[src/rtl/reg_bank_pkg.sv]
// Shared defaults and port-slicing helper for the multi-read-port register bank.
package reg_bank_pkg;

    localparam int REG_BANK_DATA_W = 32;
    localparam int REG_BANK_DEPTH  = 32;
    localparam int REG_BANK_NUM_RD = 2;

    // Base bit index of port p inside a flattened bus of w-bit fields.
    function automatic int rd_slice(input int p, input int w);
        return p * w;
    endfunction

endpackage

[src/rtl/reg_rd_mux.sv]
// DEPTH:1 word selector feeding one read-port output register; combinational only.
module reg_rd_mux #(
    parameter  int DATA_W = 32,
    parameter  int DEPTH  = 32,
    localparam int ADDR_W = $clog2(DEPTH)
) (
    input  logic [DEPTH-1:0][DATA_W-1:0] words,
    input  logic [ADDR_W-1:0]            sel,
    output logic [DATA_W-1:0]            word
);

    // DEPTH is a power of two, so every sel value names a real entry.
    assign word = words[sel];

endmodule

[src/rtl/reg_bank_mrp.sv]
// Register bank: one write port, NUM_RD registered read ports with write-first
// bypass and an optional hardwired-zero entry 0.
module reg_bank_mrp
    import reg_bank_pkg::*;
#(
    parameter  int DATA_W  = REG_BANK_DATA_W,
    parameter  int DEPTH   = REG_BANK_DEPTH,
    parameter  int NUM_RD  = REG_BANK_NUM_RD,
    parameter  int ZERO_R0 = 1,
    localparam int ADDR_W  = $clog2(DEPTH)
) (
    input  logic                     clk,
    input  logic                     rst,
    input  logic                     wr_en,
    input  logic [ADDR_W-1:0]        wr_addr,
    input  logic [DATA_W-1:0]        wr_data,
    input  logic [NUM_RD-1:0]        rd_en,
    input  logic [NUM_RD*ADDR_W-1:0] rd_addr,
    output logic [NUM_RD*DATA_W-1:0] rd_data,
    output logic [NUM_RD-1:0]        rd_valid,
    output logic                     wr_ack
);

    logic [DEPTH-1:0][DATA_W-1:0] mem;
    logic                         wr_to_zero;

    assign wr_to_zero = (ZERO_R0 != 0) && (wr_addr == '0);

    // Writes to a hardwired-zero entry are dropped but still acknowledged.
    always_ff @(posedge clk) begin
        if (rst) begin
            mem    <= '0;
            wr_ack <= 1'b0;
        end else begin
            wr_ack <= wr_en;
            if (wr_en && !wr_to_zero)
                mem[wr_addr] <= wr_data;
        end
    end

    for (genvar p = 0; p < NUM_RD; p++) begin : g_rd
        logic [ADDR_W-1:0] addr;
        logic [DATA_W-1:0] mux_word;
        logic [DATA_W-1:0] rd_next;
        logic [DATA_W-1:0] data_q;
        logic              vld_q;

        assign addr = rd_addr[rd_slice(p, ADDR_W) +: ADDR_W];

        reg_rd_mux #(
            .DATA_W (DATA_W),
            .DEPTH  (DEPTH)
        ) u_mux (
            .words (mem),
            .sel   (addr),
            .word  (mux_word)
        );

        // Write-first bypass, then the zero entry overrides everything.
        always_comb begin
            rd_next = mux_word;
            if (wr_en && (addr == wr_addr))
                rd_next = wr_data;
            if ((ZERO_R0 != 0) && (addr == '0))
                rd_next = '0;
        end

        // Data holds when the port is idle; only valid drops.
        always_ff @(posedge clk) begin
            if (rst) begin
                data_q <= '0;
                vld_q  <= 1'b0;
            end else begin
                vld_q <= rd_en[p];
                if (rd_en[p])
                    data_q <= rd_next;
            end
        end

        assign rd_data[rd_slice(p, DATA_W) +: DATA_W] = data_q;
        assign rd_valid[p]                            = vld_q;
    end

endmodule

[config.mk]
export PLATFORM = ihp-sg13g2
export DESIGN_NAME = reg_bank_mrp
export DESIGN_NICKNAME = d
export VERILOG_FILES = /design/src/rtl/reg_bank_pkg.sv /design/src/rtl/reg_rd_mux.sv /design/src/rtl/reg_bank_mrp.sv
export SDC_FILE = /design/constraint.sdc
export NUM_CORES = 2
export LEC_CHECK = 0
export BUFFER_PORTS_ARGS = -buffer_cell sg13g2_buf_2
export CAP_MARGIN = 20
export CORE_MARGIN = 20
export CORE_UTILIZATION = 36
export CTS_CLUSTER_SIZE = 7
export DETAILED_ROUTE_END_ITERATION = 16
export SLEW_MARGIN = 5
export SYNTH_ARGS = -nofsm -noshare
export SYNTH_HDL_FRONTEND = slang
export SYNTH_SLANG_ARGS = --single-unit
[constraint.sdc]
create_clock -name clk -period 1.7 [get_ports clk]
set_clock_uncertainty 0.15 [all_clocks]
set_input_delay 0.17 -clock clk [delete_from_list [all_inputs] [get_ports clk]]
set_output_delay 0.17 -clock clk [all_outputs]
set_load 0.02 [all_outputs]
Word-level counts from Yosys, hierarchy flattened. Cells that the tools add are included.

Multiplexer cells: 11. $lt $le $gt $ge: 4. Reductions and logical operators: 8. Eq/ne operators: 2.

Operators by type and width (count): bitwise mux 1024 bit (1); binary-select mux 32 bit (select 5 bit) (2); 2-to-1 mux 32 bit (7); demux 32 bit (select 5 bit) (1); less-than comparator 5 x 6 -> 1 bit (second input constant) (3); zero test 5 bit (3); equality test 5 bit (2); >= comparator 5 x 1 -> 1 bit (second input constant) (1); logical AND 1 bit (4); zero test 1 bit (1).

Logic and storage cells: 62. Bits in registers: 1091. Output and inout port bits: 67. Bits of input ports: 52.

Depth between registers and ports, before layout.
Word-level depth: 5. Gate-level depth with buffers: 10. Depth with buffers taken out: 6.

By module. Synthesis repeated with hierarchy kept, for this count alone.

Cell total of the unflattened synthesis: 6440. Area total of the unflattened synthesis: 120087.9 sq um.

By module, submodules not included: reg_bank_mrp (seq. area each 51879.1 sq um, times used 1, cells each 4954, area an instance 87860.5 sq um); reg_rd_mux (seq. area each 0.0 sq um, times used 2, cells each 743, area an instance 16113.7 sq um).

Worst setup path before layout. No wires, ideal clock.

Kind: input-to-reg. Start: input port rd_addr[0]. End: register g_rd[0].data_q[9]. Buffers on the path: 4. Data required time: 1425 ps. Data arrival time: 1152 ps. Stages on the path: 8. Library setup time: 125 ps. Path slack: 273 ps. Cells stage by stage: buf_8 -> buf_8 -> buf_8 -> buf_4 -> mux4_1 -> mux2_1 -> a221oi_1 -> o21ai_1.

Word-level cells in the longest chain between the ends: 4. Elaborated cells on any way between the ends: 7. Classes of those cells: eq/ne: 1; mux: 4; reduce/logical: 2.

Ends and longest elaborated chain: start, declared (line reg_bank_mrp.sv:18) `input logic [NUM_RD*ADDR_W-1:0] rd_addr,`; binary-select mux 32 bit (select 5 bit) or equality test 5 bit (tied branches) (line reg_rd_mux.sv:13, reg_bank_mrp.sv:62); 2-to-1 mux 32 bit (implied by the code) or logical AND 1 bit (tied branches) (line reg_rd_mux.sv:13, reg_bank_mrp.sv:62); 2-to-1 mux 32 bit (line reg_bank_mrp.sv:62) `if (wr_en && (addr == wr_addr))`; 2-to-1 mux 32 bit (*) (line reg_bank_mrp.sv:64) `if ((ZERO_R0 != 0) && (addr == '0))`; end signal, assigned (line reg_bank_mrp.sv:76) `data_q <= rd_next;`; end, declared (line reg_bank_mrp.sv:45) `logic [DATA_W-1:0] data_q;`.

Mark *: on every way between the ends. The rest lies on a longest branch, timed or not. The select of a mux whose other input is x is not followed. A chain may end at the register's enable or synchronous reset.

Final worst setup path.
Start: input port rd_addr[8]. End: register g_rd[1].data_q[8].

Word-level cells in the longest chain between the ends: 4. Elaborated cells on any way between the ends: 7. Classes of those cells: eq/ne: 1; mux: 4; reduce/logical: 2.

Ends and longest elaborated chain (line): binary-select mux 32 bit (select 5 bit) or equality test 5 bit (tied branches) (reg_rd_mux.sv:13, reg_bank_mrp.sv:62); 2-to-1 mux 32 bit (implied by the code) or logical AND 1 bit (tied branches) (reg_rd_mux.sv:13, reg_bank_mrp.sv:62); 2-to-1 mux 32 bit (reg_bank_mrp.sv:62); 2-to-1 mux 32 bit (*) (reg_bank_mrp.sv:64); end signal, assigned (reg_bank_mrp.sv:76); end, declared (reg_bank_mrp.sv:45).

Marked as above.

==> impl_metrics.json <==
{
  "status": "complete, but fails checks",
  "violations": "fanout limit, setup timing",
  "routabilityCongestion": 0.5642,
  "setup_viol": 17,
  "yosys.cell_types.count": 34,
  "num_tap_cells": 0,
  "grt_pass1_wl_mm": 509.5,
  "numClockSinks": 1059,
  "drv_fanout": 1,
  "clk_pin_slew_ns": 0.02,
  "initial_utilization": 0.3631,
  "crit_path_end_kind": "flip-flop",
  "multiInputGateArea_sq_um": 52220,
  "yosys_warnings": 1,
  "grt_overflow": 0,
  "num_rows": 147,
  "hold_slack_ns": 0.1586,
  "post-cts-setup-buffers": 0,
  "dp_hpwl_mm": 290.8,
  "cts_buffer_depth": 4,
  "grt_pass1_vias": 55680,
  "critical_path_class": "primary input to flip-flop",
  "cts-root-buf": "buf_16",
  "synth-seq-cells": 1059,
  "via_count": 58370,
  "ant_nets": 0,
  "antenna_found_initial": 6,
  "ys_seq_area_frac": 0.4595,
  "crit_arrival_ns": 1.92,
  "powerDensity_nw_per_um2": 469.4,
  "tightest_slew_ns": 0.5302,
  "core_area_sq_um": 311000,
  "fin_crit_sh": 1.038,
  "grt_max_degree": 17,
  "die_h_microns": 600.0,
  "portBuffers": 118,
  "pre_cts_ws_ns": -0.5878,
  "ff_latch_area_sq_um": 51880,
  "finalWirelength_mm": 367.6,
  "min_period_ns": 1.765,
  "post-route-util": 0.4529,
  "hold_class": "flip-flop to flip-flop",
  "dr.pass1.iters": 5,
  "synth_area_sq_um": 112900,
  "synth-main-ff-cell": "dfrbpq_1",
  "first_iter_violations": 5152,
  "die_w_microns": 600.0,
  "io_pins": 119,
  "rsz0062_at_grt": "false",
  "areaGrowthSynthToFinish_pct": 24.74,
  "max_clock_freq_mhz": 566.5,
  "detail_route.wl_per_cell_microns": 42.74,
  "max-cap-violations": 0,
  "irDropWorstVdd_mv": 24.39,
  "cp_max_fo": 6,
  "syn-instance-count": 6477,
  "fillers": 18060,
  "p_leak_nw": 11520,
  "syn_area_per_cell_sq_um": 17.43,
  "clk_latency_ns": 0.44,
  "detail_route.drc_violations": 0,
  "final_nets": 8641,
  "grt_use_total": 0.1275,
  "drv_slew": 0,
  "drive_gt1_frac": 0.1311,
  "cts_tree": "done",
  "critPathLaunchType": "primary input",
  "hold_viol_final": 0,
  "dieArea_sq_um": 360000,
  "htreeDepth": 5,
  "routed_via_density": 6.787,
  "numCtsBuffers": 201,
  "worstPathRequired_ns": 1.85,
  "fin_ws_ns": -0.06526,
  "relSlewSlack": 0.7885
}
## flip-flops by register name, summed over array words and instances (netlist names)
register	count
mem	992
g_rd.vld_q	2
wr_ack	1
g_rd.data_q	64
## final cells by class
cell class / count / share of cell area
multi-input combinational: 4643 / 0.3708
tie: 1059 / 0.05457
timing repair buffer: 1616 / 0.1381
antenna: 4 / 0.0001546
sequential: 1059 / 0.3683
inverter: 9 / 0.0003865
clock buffer: 210 / 0.06763
## metal layers
layer / track usage / vias to the layer above / wire [microns]
Metal5: 0.002177 / - / 2762
Metal4: 0.01670 / 183 / 32910
Metal3: 0.2096 / 3276 / 166800
Metal2: 0.2900 / 27980 / 165100
Metal1: - / 26940 / -
## cell families (layout without fill, tap and decap cells)
kind of cell,Yosys count,after routing,synth area share
flip-flops,1059,1059,0.4595
other,1,1063,0.00006428
buffers and inverters,774,1835,0.07815
AO/OA/AOI/OAI,1389,1389,0.1185
XOR/XNOR,10,10,0.001286
AND/OR/NAND/NOR,2701,2701,0.1826
multiplexers,543,543,0.1599
## path summary, 6_finish.rpt
| check | depth (start not counted) | endpoint | from | slack, ns |
|---|---|---|---|---|
| max | 10 | g_rd[1].data_q[8] | rd_addr[8] | -0.07 |
| min | 2 | mem[365] | mem[365] | 0.16 |
| max reg2reg | 7 | g_rd[1].data_q[24] | mem[344] | 0.03 |
| min reg2reg | 2 | mem[365] | mem[365] | 0.16 |
## cells in the mapped netlist (109+ instances only)
cell,number,share of area
nand2_1,2109,0.14
dfrbpq_1,1059,0.46
a21oi_1,1022,0.082
mux4_1,411,0.14
buf_2,286,0.023
buf_4,215,0.028
buf_1,201,0.013
nor2_1,170,0.011
o21ai_1,162,0.013
nand2b_1,152,0.012
mux2_1,132,0.021
a221oi_1,109,0.014
## cells in the final DEF (no fill, tap or decap), types with 41 or more instances in the layout
cell,count
buf_2,436
nand3_1,47
mux2_1,132
dfrbpq_1,1059
buf_8,293
a221oi_1,109
tiehi,1059
mux4_1,411
nand2_1,2109
buf_1,672
o21ai_1,162
a22oi_1,85
a21oi_1,1022
buf_4,161
buf_16,227
nor2_1,168
nor3_1,54
nand2b_1,152
or2_1,41
## stage by stage
stage	setup TNS (ns)	std cells	power [W]	area (sq um)
3_5_place_dp	-30.71	8349	0.03945	130700
5_1_grt	0	8600	0.06718	140800
6_report	-0.3995	8600	0.06610	140800
3_3_place_gp	-22.91	8343	0.03940	130600
4_1_cts	0	8596	0.06582	140800
2_1_floorplan	0	7535	0.03748	120600
## timing repair
item	CTS	global route
resized for setup	3	3
hold buffers	37	0
cloned	0	0
setup endpoints to repair	5	6
endpoints found under the hold margin	586	0
## report_power, final
part           internal (W)  switching, W  total, W
Clock                0.0180       0.00873    0.0267
Combinational       0.00231       0.00283   0.00514
Sequential           0.0341      0.000177    0.0343
## critical path: stages
cell and delay (ns):
buf_2 0.16, nor2_1 0.10, buf_1 0.19, buf_1 0.26, nand4_1 0.10, nand3_1 0.10, nor4_1 0.46, buf_2 0.21
nor3_1 0.05, o21ai_1 0.10
Note: power is estimated with default switching activity, not from simulation.
